**src/rtl/dmem_uart_tx.sv**
```systemverilog
// Memory-mapped 8N1 UART transmitter on the rv32i data-memory bus, with a byte FIFO and a sticky overflow flag.
// Optional macro UART_DIV_REG_EN adds a writable baud divisor at offset 0x8; otherwise the divisor is CLK_DIV.
module dmem_uart_tx #(
  parameter logic [31:0] BASE_ADDR = 32'h0000_1000,
  parameter logic [15:0] CLK_DIV   = 16'd868,
  parameter int          FIFO_AW   = 4
) (
  input  logic        clk,
  input  logic        reset,
  input  logic [31:0] dmem_addr_i,
  input  logic        dmem_w_i,
  input  logic [31:0] dmem_w_data_i,
  output logic [31:0] dmem_r_data_o,
  output logic        sel_o,
  output logic        tx_o,
  output logic        busy_o
);

  localparam int DEPTH = 2 ** FIFO_AW;
  localparam logic [FIFO_AW:0]   CNT_FULL = (FIFO_AW + 1)'(DEPTH);
  localparam logic [FIFO_AW:0]   CNT_ONE  = (FIFO_AW + 1)'(1);
  localparam logic [FIFO_AW-1:0] PTR_ONE  = FIFO_AW'(1);

  localparam logic [1:0] IDLE  = 2'd0;
  localparam logic [1:0] START = 2'd1;
  localparam logic [1:0] DATA  = 2'd2;
  localparam logic [1:0] STOP  = 2'd3;

  logic [3:0]         offset;
  logic               wr_en;
  logic               push_req;
  logic               push;
  logic               pop;
  logic               ovf_clr;
  logic [7:0]         mem [DEPTH];
  logic [FIFO_AW-1:0] wr_ptr;
  logic [FIFO_AW-1:0] rd_ptr;
  logic [FIFO_AW:0]   count;
  logic               overflow;
  logic               empty;
  logic               full;
  logic [1:0]         state;
  logic [2:0]         bit_cnt;
  logic [15:0]        baud;
  logic               baud_zero;
  logic [7:0]         shift;
  logic [15:0]        div;
  logic [15:0]        div_m1;
  logic               unused_wdata;

  function automatic logic [15:0] clamp_div(input logic [15:0] v);
    return (v < 16'd2) ? 16'd2 : v;
  endfunction

  assign offset       = dmem_addr_i[3:0];
  assign sel_o        = (dmem_addr_i[31:4] == BASE_ADDR[31:4]);
  assign wr_en        = sel_o & dmem_w_i;
  assign unused_wdata = ^dmem_w_data_i[31:8];

  assign empty     = (count == '0);
  assign full      = (count == CNT_FULL);
  assign baud_zero = (baud == '0);
  assign div_m1    = div - 16'd1;

  // A pop frees a slot on the same edge, so a push into a full FIFO still lands then.
  assign pop      = !empty && ((state == IDLE) || ((state == STOP) && baud_zero));
  assign push_req = wr_en && (offset == 4'h0);
  assign push     = push_req && (!full || pop);
  assign ovf_clr  = wr_en && (offset == 4'h4) && dmem_w_data_i[3];

  always_ff @(posedge clk or posedge reset) begin
    if (reset) begin
      wr_ptr   <= '0;
      rd_ptr   <= '0;
      count    <= '0;
      overflow <= 1'b0;
    end else begin
      if (push) wr_ptr <= wr_ptr + PTR_ONE;
      if (pop)  rd_ptr <= rd_ptr + PTR_ONE;
      case ({push, pop})
        2'b10:   count <= count + CNT_ONE;
        2'b01:   count <= count - CNT_ONE;
        default: ;
      endcase
      if (push_req && !push) overflow <= 1'b1;
      else if (ovf_clr)      overflow <= 1'b0;
    end
  end

  always_ff @(posedge clk) begin
    if (push) mem[wr_ptr] <= dmem_w_data_i[7:0];
  end

`ifdef UART_DIV_REG_EN
  // The divisor is only sampled on a baud-counter reload, so a bit in progress keeps its length.
  always_ff @(posedge clk or posedge reset) begin
    if (reset)                           div <= CLK_DIV;
    else if (wr_en && (offset == 4'h8))  div <= clamp_div(dmem_w_data_i[15:0]);
  end
`else
  assign div = CLK_DIV;
`endif

  always_ff @(posedge clk or posedge reset) begin
    if (reset) begin
      state   <= IDLE;
      bit_cnt <= '0;
      baud    <= '0;
    end else begin
      case (state)
        IDLE: begin
          if (!empty) begin
            state <= START;
            baud  <= div_m1;
          end
        end
        START: begin
          if (baud_zero) begin
            baud    <= div_m1;
            bit_cnt <= '0;
            state   <= DATA;
          end else begin
            baud <= baud - 16'd1;
          end
        end
        DATA: begin
          if (baud_zero) begin
            baud <= div_m1;
            if (bit_cnt == 3'd7) state   <= STOP;
            else                 bit_cnt <= bit_cnt + 3'd1;
          end else begin
            baud <= baud - 16'd1;
          end
        end
        STOP: begin
          if (baud_zero) begin
            if (!empty) begin
              state <= START;
              baud  <= div_m1;
            end else begin
              state <= IDLE;
            end
          end else begin
            baud <= baud - 16'd1;
          end
        end
        default: state <= IDLE;
      endcase
    end
  end

  always_ff @(posedge clk) begin
    if (pop)                              shift <= mem[rd_ptr];
    else if ((state == DATA) && baud_zero) shift <= {1'b0, shift[7:1]};
  end

  // Line level is decoded from state alone, so reset drives it high without a clock edge.
  always_comb begin
    case (state)
      START:   tx_o = 1'b0;
      DATA:    tx_o = shift[0];
      default: tx_o = 1'b1;
    endcase
  end

  assign busy_o = (state != IDLE) || !empty;

  always_comb begin
    dmem_r_data_o = '0;
    if (sel_o) begin
      case (offset)
        4'h4:    dmem_r_data_o = {28'b0, overflow, busy_o, full, empty};
        4'h8:    dmem_r_data_o = {16'b0, div};
        default: ;
      endcase
    end
  end

endmodule

```
**config.mk**
```make
export PLATFORM = ihp-sg13g2
export DESIGN_NAME = dmem_uart_tx
export DESIGN_NICKNAME = d
export VERILOG_FILES = /design/src/rtl/dmem_uart_tx.sv
export SDC_FILE = /design/constraint.sdc
export NUM_CORES = 1
export LEC_CHECK = 0
export BUFFER_PORTS_ARGS = -buffer_cell sg13g2_buf_1
export CAP_MARGIN = 40
export CORE_ASPECT_RATIO = 0.9
export CORE_MARGIN = 18
export CORE_UTILIZATION = 30
export CTS_CLUSTER_SIZE = 5
export DETAILED_ROUTE_END_ITERATION = 10
export GPL_TIMING_DRIVEN = 0
export PLACE_DENSITY = 0.5
export SLEW_MARGIN = 25
export SYNTH_ARGS = -nofsm -noshare
export SYNTH_HDL_FRONTEND = slang
export SYNTH_SLANG_ARGS = --single-unit
```
**constraint.sdc**
```tcl
create_clock -name clk -period 3.2 [get_ports clk]
set_input_delay 0.64 -clock clk [delete_from_list [all_inputs] [get_ports clk]]
set_output_delay 0.64 -clock clk [all_outputs]
set_load 0.05 [all_outputs]
```
==> run metrics, run 1 <==
RSZ-0062 raised after global routing no; final worst path period share 87.0%; Pleak 2090 nW; GR Util All Layers 5.83%; nets 1017; row count 56; chip width 274 µm; Seq/Total Area, Yosys 54.7%; Int Power 4.39 mW; final instance area 18600 µm²; I/O Buffers 45; Well Taps 0; layout cell share with drive strength beyond 1 8.34%; clock root buffer buf_8; vias in the first global route 5853; crit start category flip-flop; GPL Wtd Cong 0.471; final hold vios 0; Hold Path Class reg -> reg; final setup violation count 0; WL per Instance 31.4 µm; Fmax achieved 359 MHz; clock skew 0.00958 ns; Slew @ Worst Pin 0.513 ns; num ports 102; Antenna Nets Post-Route 0; Final Max Tran Viols 0; most area-consuming cells after synthesis dfrbpq_1 (55%), mux2_1 (17%), mux4_1 (9.9%); kind of critical path reg -> out; Area after DPL 17100 µm²; CTS tree built; Overflow after GRT 0; fin crit period 2.79 ns; post-CTS resize count 0; CP max FO 8; count leader, synth dfrbpq_1; status finished, violations left; Worst path top cell family by delay buffers and inverters; Reg clk slew, reported paths 0.03 ns; Clock power frac 42.6%; P_sw 0.793 mW; CTS hold repair buffers 0; Synth Register Bits 171; stages on the worst setup path 12; syn_area_per_cell 23.2 µm²; Switching Share 15.3%; initial antenna violation count 0; max-fanout violation count 1; initial DRC count 197; Distinct cells, synth 31; post-synth top area share 54.7%; Fin Hold WS 0.282 ns; # Max-Cap Violations 0; top_reg_cell synth dfrbpq_1; CP required 2.56 ns; Syn Inst Count 660; htree depth 5; sequential power share 55.5%; # Post-CTS Setup Buffers 0; WL final 30100 µm; CP arrival 2.15 ns; largest net degree at the start of global routing 17; dpl hpwl 21100 µm; CTS Buf Count 49; TritonCTS Sinks 171; share of total power in combinational logic 1.8%; final total power 5.18 mW; Worst Setup End Kind primary output; area of the core 50300 µm²; Via density 5.70; DR vias 5468; Mapped Area 15300 µm²; Yosys warnings 1; leading area contributor after synthesis dfrbpq_1; CP dominant cell by count buf_1; first-pass GRT wire length 44500 µm; Die Ht 250 µm; DR DRC count 0; failing checks fanout limit; area grow syn2layout 21.5%; Longest Clk Path Bufs 3; Crit-path slowest cell buf_1; Die Area 68700 µm²; worst-path cell chain buf_2 -> buf_1 -> or2_1 -> buf_1 -> buf_1 -> buf_1 -> nor2_1 -> inv_1 -> buf_1 -> a21oi_1 -> nor2b_1 -> buf_1; worst r2r path cells 12; worst hold path cell count 2; Detailed Routing Iterations Pass 1 4; maximum VDD drop 2610 µV; synth cell count leaders dfrbpq_1 (171), mux2_1 (142), buf_1 (66), mux4_1 (40), nand2_1 (31); largest stage delay on the critical path 0.21 ns; Initial Utilization 30.5%; max_slew headroom 79.5%; TNS Setup 0 ns; Skew-Pair Late Insertion Delay 0.37 ns; ant diodes 0; Worst Path Buf+Inv 8; PwrDens 278 nW/µm²
flip-flops by register name, summed over array words and instances, names as in the netlist:
name and count:
bit_cnt 3, state 2, count 5, wr_ptr 4, shift 8, mem 128
overflow 1, rd_ptr 4, baud 16
cell usage in the layout (no fill, tap or decap):
cell / n
buf_8: 33
tiehi: 136
buf_16: 16
and2_1: 6
and4_1: 6
or2_1: 2
mux4_1: 40
nor3_1: 13
nand4_1: 8
nand2b_1: 4
tielo: 24
a21o_1: 2
a221oi_1: 4
nor4_2: 5
a22oi_1: 4
buf_2: 18
or3_1: 2
xnor2_1: 14
o21ai_1: 27
nand3_1: 12
inv_1: 27
nand2_1: 31
nor4_1: 11
and3_1: 7
buf_4: 7
buf_1: 147
a21o_2: 1
nor2_1: 15
or4_1: 1
a21oi_1: 18
nor2b_1: 5
mux2_1: 142
dfrbpq_1: 171
kinds of logic after synthesis:
| family | count (synthesis) | synth area share (%) |
|---|---|---|
| other cells | 2 | 0.0947 |
| mux | 182 | 26.8 |
| buf+inv | 107 | 5.42 |
| simple gates | 128 | 8.14 |
| xor+xnor | 14 | 1.33 |
| compound gates | 56 | 3.59 |
| flops | 171 | 54.7 |
tightest hold or removal path, cell delays in order (launching register included):
cell and delay (ns):
dfrbpq_1 0.18, nand2_1 0.03, o21ai_1 0.04
cell type report:
class	instances	area [µm²]
fill	3096	31700
sequential	171	8380
multi-input combinational	380	6100
clock buffer	49	1500
tie	160	1160
buffer	91	744
timing repair buffer	81	588
inverter	16	87.1
clock inverter	11	59.9
stage by stage:
stage | std cells | util (%) | setup slack, ns
2_1_floorplan | 818 | - | 0.230
3_3_place_gp | 863 | 33.4 | 0.676
3_5_place_dp | 899 | 33.9 | 0.553
4_1_cts | 959 | 37.0 | 0.338
5_1_grt | 959 | 37.0 | 0.167
6_report | 959 | 37.0 | 0.415
per-layer routing:
layer   vias up  global-route usage (%)  wire [µm]
Metal5        -                       0          0
Metal4        0                       0        376
Metal3       49                    10.0      14200
Metal2     2444                    13.7      15500
Metal1     2975                       -          -
final timing paths:
| check | startpoint | slack (ns) | to |
|---|---|---|---|
| hold / removal | baud[10] | 0.28 | baud[10] |
| setup / recovery | state[1] | 0.41 | dmem_r_data_o[2] |
| hold reg to reg | baud[10] | 0.28 | baud[10] |
| min in group asynchronous | reset | 0.76 | rd_ptr[1] |
| setup reg to reg | baud[0] | 1.02 | mem[7][3] |
| max in group asynchronous | reset | 1.94 | baud[12] |
power by group through the flow:
| stage | Combinational, mW | Sequential (mW) | Clock (mW) |
|---|---|---|---|
| 2_1_floorplan | 0.0677 | 2.90 | 0 |
| 3_3_place_gp | 0.0872 | 2.90 | 0 |
| 3_5_place_dp | 0.0916 | 2.90 | 0 |
| 4_1_cts | 0.0916 | 2.88 | 2.24 |
| 5_1_grt | 0.106 | 2.88 | 2.33 |
| 6_report | 0.0947 | 2.88 | 2.21 |
(Power assumes the default switching activity.)
==> inputs of run 2 (changes only) <==
--- a/config.mk
+++ b/config.mk
@@ -9,11 +9,11 @@
 export CAP_MARGIN = 40
 export CORE_ASPECT_RATIO = 0.9
 export CORE_MARGIN = 18
-export CORE_UTILIZATION = 30
+export CORE_UTILIZATION = 60
 export CTS_CLUSTER_SIZE = 5
 export DETAILED_ROUTE_END_ITERATION = 10
 export GPL_TIMING_DRIVEN = 0
-export PLACE_DENSITY = 0.5
+export PLACE_DENSITY = 0.87
 export SLEW_MARGIN = 25
 export SYNTH_ARGS = -nofsm -noshare
 export SYNTH_HDL_FRONTEND = slang
==> run 2 against run 1 <==
Against the previous run:
- the flow still finishes with violations (fanout limit)
- cell area barely moved
- sequential share of layout area barely moved
- sequential power hardly changed
- utilization increased by 38 points
- highest routed layer unchanged
- worst hold slack got worse by 0.0033 ns
- first-iteration DRC count rose by 110%
- combinational power is 3.1% higher
- clock power is essentially flat
==> run metrics, run 2 (same netlist as run 1, synthesis figures left out) <==
first-pass GRT wire length 44400 µm; Routed Metal2 length 16100 µm; worst hold path cell count 2; routed wl Metal3 11800 µm; layout cell share with drive strength beyond 1 8.35%; Pleak 516 nW; CTS Buf Count 49; Metal4 Wirelength 881 µm; sequential power share 55.7%; reg2reg end mem[7][3]; crit start category flip-flop; Filler cells 969; GR Util All Layers 10.2%; # Post-CTS Setup Buffers 0; vias in the first global route 5930; Crit-path slowest cell buf_1; area of the core 24800 µm²; top flop regs mem x128, baud x16, shift x8; row count 39; num ports 102; I/O Buffers 45; CTS tree built; min-delay src baud[15]; Antenna Nets Post-Route 0; initial antenna violation count 0; max_slew headroom 79.8%; fin crit period 2.72 ns; area grow syn2layout 21.5%; clock root buffer buf_8; P_sw 0.778 mW; CP dominant cell by count buf_1; clock skew 0.00647 ns; initial DRC count 405; CP required 2.56 ns; maximum VDD drop 2460 µV; Die Area 38400 µm²; TNS Setup 0 ns; Detailed Routing Iterations Pass 1 4; CTS hold repair buffers 0; htree depth 5; RSZ-0062 raised after global routing no; Longest Clk Path Bufs 3; Hold Path End baud[15]; nets 1016; dpl hpwl 20700 µm; Fmax achieved 368 MHz; post-CTS resize count 0; ant diodes 0; max-fanout violation count 1; largest net degree at the start of global routing 17; Skew-Pair Late Insertion Delay 0.37 ns; CP max FO 8; Hold Path Class reg -> reg; final total power 5.17 mW; DR DRC count 0; FF-to-FF setup slack 0.96 ns; chip width 204 µm; Final Max Tran Viols 0; CP arrival 2.08 ns; final hold vios 0; worst r2r path cells 12; Initial Utilization 61.9%; # Max-Cap Violations 0; status finished, violations left; Overflow after GRT 0; Largest register FFs 128; GPL Wtd Cong 0.465; final setup violation count 0; most frequent cells in the layout dfrbpq_1 (171), buf_1 (146), mux2_1 (142); Switching Share 15.1%; most common cell after layout, fill and taps aside dfrbpq_1; PwrDens 278 nW/µm²; Via density 5.97; Slew @ Worst Pin 0.506 ns; share of total power in combinational logic 1.9%; Worst Setup End Kind primary output; Die Ht 188 µm; worst-path cell chain buf_2 -> buf_1 -> or2_1 -> buf_1 -> buf_1 -> buf_1 -> nor2_1 -> inv_1 -> buf_1 -> a21oi_1 -> nor2b_1 -> buf_1; Reg clk slew, reported paths 0.03 ns; Worst R2R Start baud[0]; final worst path period share 84.9%; failing checks fanout limit; kind of critical path reg -> out; Clock power frac 42.4%; largest stage delay on the critical path 0.21 ns; Top reg by flops mem; WL final 28800 µm; WL per Instance 30.1 µm; TritonCTS Sinks 171; DR vias 5724; Int Power 4.39 mW; Well Taps 0
run 2: power groups by stage:
stage / clock (mW) / combinational (mW) / sequential [mW]
after CTS: 2.20 / 0.0906 / 2.88
final: 2.19 / 0.0976 / 2.88
after global placement: 0 / 0.0849 / 2.90
after floorplan: 0 / 0.0677 / 2.90
after global routing: 2.30 / 0.108 / 2.88
after detailed placement: 0 / 0.0902 / 2.90
run 2: area by class of cell:
class	instances	area, µm²	area share (%)
flip-flops and latches	171	8380	45.0
inverters	16	87.1	0.468
plain buffers	91	744	4.00
clock buffers	49	1500	8.08
tie cells	160	1160	6.24
repair buffers	80	581	3.12
multi-input cells	380	6100	32.8
clock inverters	11	59.9	0.322
run 2: worst max-delay path: cells and delay by family, from the launching register on:
| kind | cells | cell delay (ns) |
|---|---|---|
| buffers and inverters | 8 | 1.10 |
| AND/OR/NAND/NOR | 3 | 0.34 |
| flip-flops | 1 | 0.17 |
| AO/OA/AOI/OAI | 1 | 0.10 |
run 2: routing by layer:
| layer | global-route usage, % | part of all wire (%) | vias up |
|---|---|---|---|
| Metal5 | 0 | 0 | - |
| Metal4 | 0.321 | 3.1 | 0 |
| Metal3 | 15.1 | 41 | 121 |
| Metal2 | 26.9 | 56 | 2633 |
| Metal1 | - | - | 2970 |
run 2: how the worst max path moves through the flow:
stage                    startpoint                to  slack, ns  cells past startpoint
floorplan            dmem_addr_i[7]  dmem_r_data_o[6]       0.23                      7
detailed placement   dmem_addr_i[7]         mem[7][2]       0.68                     10
finish                     state[1]  dmem_r_data_o[2]       0.48                     12
global placement    dmem_addr_i[16]  dmem_r_data_o[9]       0.73                      9
CTS                        state[1]  dmem_r_data_o[2]       0.48                     12
global route               state[1]  dmem_r_data_o[2]       0.29                     12
run 2: stage by stage:
step	setup WS [ns]	hold slack, ns	utilization [%]	std cells	cell area [µm²]
final	0.484	0.279	75.2	958	18600
after global routing	0.288	0.305	75.2	958	18600
after CTS	0.482	0.281	75.2	958	18600
after detailed placement	0.682	0.275	68.8	898	17000
after global placement	0.732	0.273	67.8	863	16800
after floorplan	0.230	0.256	-	818	16500
==> inputs of run 3 (changes only) <==
--- a/config.mk
+++ b/config.mk
@@ -9,11 +9,11 @@
 export CAP_MARGIN = 40
 export CORE_ASPECT_RATIO = 0.9
 export CORE_MARGIN = 18
-export CORE_UTILIZATION = 60
+export CORE_UTILIZATION = 53
 export CTS_CLUSTER_SIZE = 5
 export DETAILED_ROUTE_END_ITERATION = 10
 export GPL_TIMING_DRIVEN = 0
-export PLACE_DENSITY = 0.87
+export PLACE_DENSITY = 0.82
 export SLEW_MARGIN = 25
 export SYNTH_ARGS = -nofsm -noshare
 export SYNTH_HDL_FRONTEND = slang
==> constraint.sdc (replaced) <==
create_clock -name clk -period 2.49 [get_ports clk]
set_input_delay 0.498 -clock clk [delete_from_list [all_inputs] [get_ports clk]]
set_output_delay 0.498 -clock clk [all_outputs]
set_load 0.05 [all_outputs]
==> run 3 against run 2 <==
Against the previous run:
- largest power group unchanged
- first-iteration DRC count shrank 17%
- non-clock buffer count unchanged
- routed wire length fell by 1.1%
- largest cell class unchanged
- utilization fell by 9.4 points
- flip-flop and latch count unchanged
- power grew 29%
- combinational power up 26%
- sequential share of layout area barely moved
- count of clock-buffer cells in the layout unchanged
- cell count did not move
- the flow still finishes with violations (fanout limit)
- global-route usage down 1.1 points
- critical endpoint unchanged
==> run metrics, run 3 (same netlist as run 1, synthesis figures left out) <==
failing checks fanout limit; row count 42; Crit-path slowest cell dfrbpq_1; final total power 6.66 mW; area of the core 28300 µm²; CP max FO 8; first-pass GRT wire length 43400 µm; largest stage delay on the critical path 0.17 ns; CTS Buf Count 49; most common cell after layout, fill and taps aside dfrbpq_1; FF-to-FF setup slack 0.33 ns; # Max-Cap Violations 0; initial DRC count 337; Area after DPL 17100 µm²; worst-path cell chain buf_2 -> buf_1 -> or2_1 -> buf_1 -> buf_1 -> buf_2 -> nor2_2 -> inv_1 -> buf_2 -> a21oi_1 -> nor2b_1 -> buf_2; P_sw 1.02 mW; DR vias 5631; top flop regs mem x128, baud x16, shift x8; GR Util All Layers 9.09%; area grow syn2layout 21.6%; RSZ-0062 raised after global routing no; I/O Buffers 45; dpl hpwl 19900 µm; layout cell share with drive strength beyond 1 8.87%; chip width 215 µm; Skew-Pair Late Insertion Delay 0.37 ns; final worst path period share 92.0%; PwrDens 358 nW/µm²; Hold Path End baud[7]; final setup margin 0.200 ns; kind of critical path reg -> out; min-delay src baud[7]; fin crit period 2.29 ns; sequential power share 55.5%; maximum VDD drop 7130 µV; final hold vios 0; Worst R2R Start baud[0]; reg2reg end mem[7][7]; Place WS 0.0216 ns; Largest register FFs 128; largest net degree at the start of global routing 17; Die Ht 197 µm; Final Max Tran Viols 0; Initial Utilization 54.1%; clock root buffer buf_8; ant diodes 0; Clock power frac 42.6%; CTS tree built; Overflow after GRT 0; CP dominant cell by count buf_2; GPL Wtd Cong 0.453; status finished, violations left; final instance area 18600 µm²; Core Util, Final 65.7%; Reg clk slew, reported paths 0.03 ns; Fin Hold WS 0.286 ns; WL final 28500 µm; worst r2r path cells 12; Int Power 5.64 mW; placed cell count 898; crit start category flip-flop; initial antenna violation count 0; max_slew headroom 77.5%; Pleak 736 nW; WL per Instance 29.8 µm; Switching Share 15.3%; Filler cells 1266; CP arrival 1.79 ns; clock skew 0.00602 ns; TNS Setup 0 ns; most frequent cells in the layout dfrbpq_1 (171), buf_1 (143), mux2_1 (142); num ports 102; share of total power in combinational logic 1.9%; final std cells w/o fill 958; Worst Setup End Kind primary output; DR DRC count 0; Die Area 42500 µm²; Slew @ Worst Pin 0.563 ns; Antenna Nets Post-Route 0; Via density 5.88; TritonCTS Sinks 171; Top reg by flops mem; worst hold path cell count 2; final setup violation count 0; htree depth 5; Longest Clk Path Bufs 3; vias in the first global route 5907; CP required 1.99 ns; Well Taps 0; Fmax achieved 437 MHz; Hold Path Class reg -> reg; Detailed Routing Iterations Pass 1 5; nets 1016; max-fanout violation count 1
-- run 3: cell types whose count changed in the layout (fill, tap and decap cells not counted) --
cell and change:
nor2_1 -1, nor3_1 -1, buf_2 +3, buf_1 -3, nor3_2 +1, nor2_2 +1
-- run 3: metal layers --
metal | vias to the layer above | share of wire (%) | global-route usage, % | wire length (µm)
Metal5 | - | 0.067 | 0 | 19
Metal4 | 4 | 2.6 | 0.144 | 735
Metal3 | 137 | 46 | 14.9 | 13100
Metal2 | 2522 | 51 | 21.9 | 14600
Metal1 | 2968 | - | - | -
-- run 3: area by class of cell --
cell class	count	area, µm²	share of cell area [%]
Sequential cell	171	8380	45.0
Clock inverter	11	59.9	0.321
Inverter	16	87.1	0.467
Buffer	91	744	3.99
Clock buffer	49	1500	8.07
Tie cell	160	1160	6.23
Multi-Input combinational cell	380	6110	32.8
Timing Repair Buffer	80	586	3.15
-- run 3: power groups by stage --
stage	registers (mW)	logic [mW]	clock network, mW
after floorplan	3.73	0.0870	0
after global placement	3.73	0.109	0
after detailed placement	3.73	0.115	0
after CTS	3.70	0.116	2.84
after global routing	3.70	0.136	2.98
final	3.70	0.123	2.84
-- run 3: critical path, delay by kind of cell (launching register included) --
kind / cells / cell delay (ns)
AO/OA/AOI/OAI: 1 / 0.08
buffers and inverters: 8 / 0.90
flip-flops: 1 / 0.17
AND/OR/NAND/NOR: 3 / 0.26
-- run 3: how the worst max path moves through the flow --
stage	to	startpoint	slack, ns	depth (start not counted)
2_1_floorplan	dmem_r_data_o[6]	dmem_addr_i[7]	0.05	7
3_3_place_gp	mem[1][7]	dmem_addr_i[7]	0.19	9
3_5_place_dp	mem[7][7]	dmem_addr_i[7]	0.02	10
4_1_cts	dmem_r_data_o[2]	state[1]	0.07	12
5_1_grt	dmem_r_data_o[2]	state[1]	0.03	12
6_report	dmem_r_data_o[2]	state[1]	0.20	12
-- run 3: timing repair --
action,CTS,global route
gates cloned,0,0
gates resized for setup,2,2
setup buffers,0,0
hold buffers,0,0
endpoints found under the setup margin,1,2
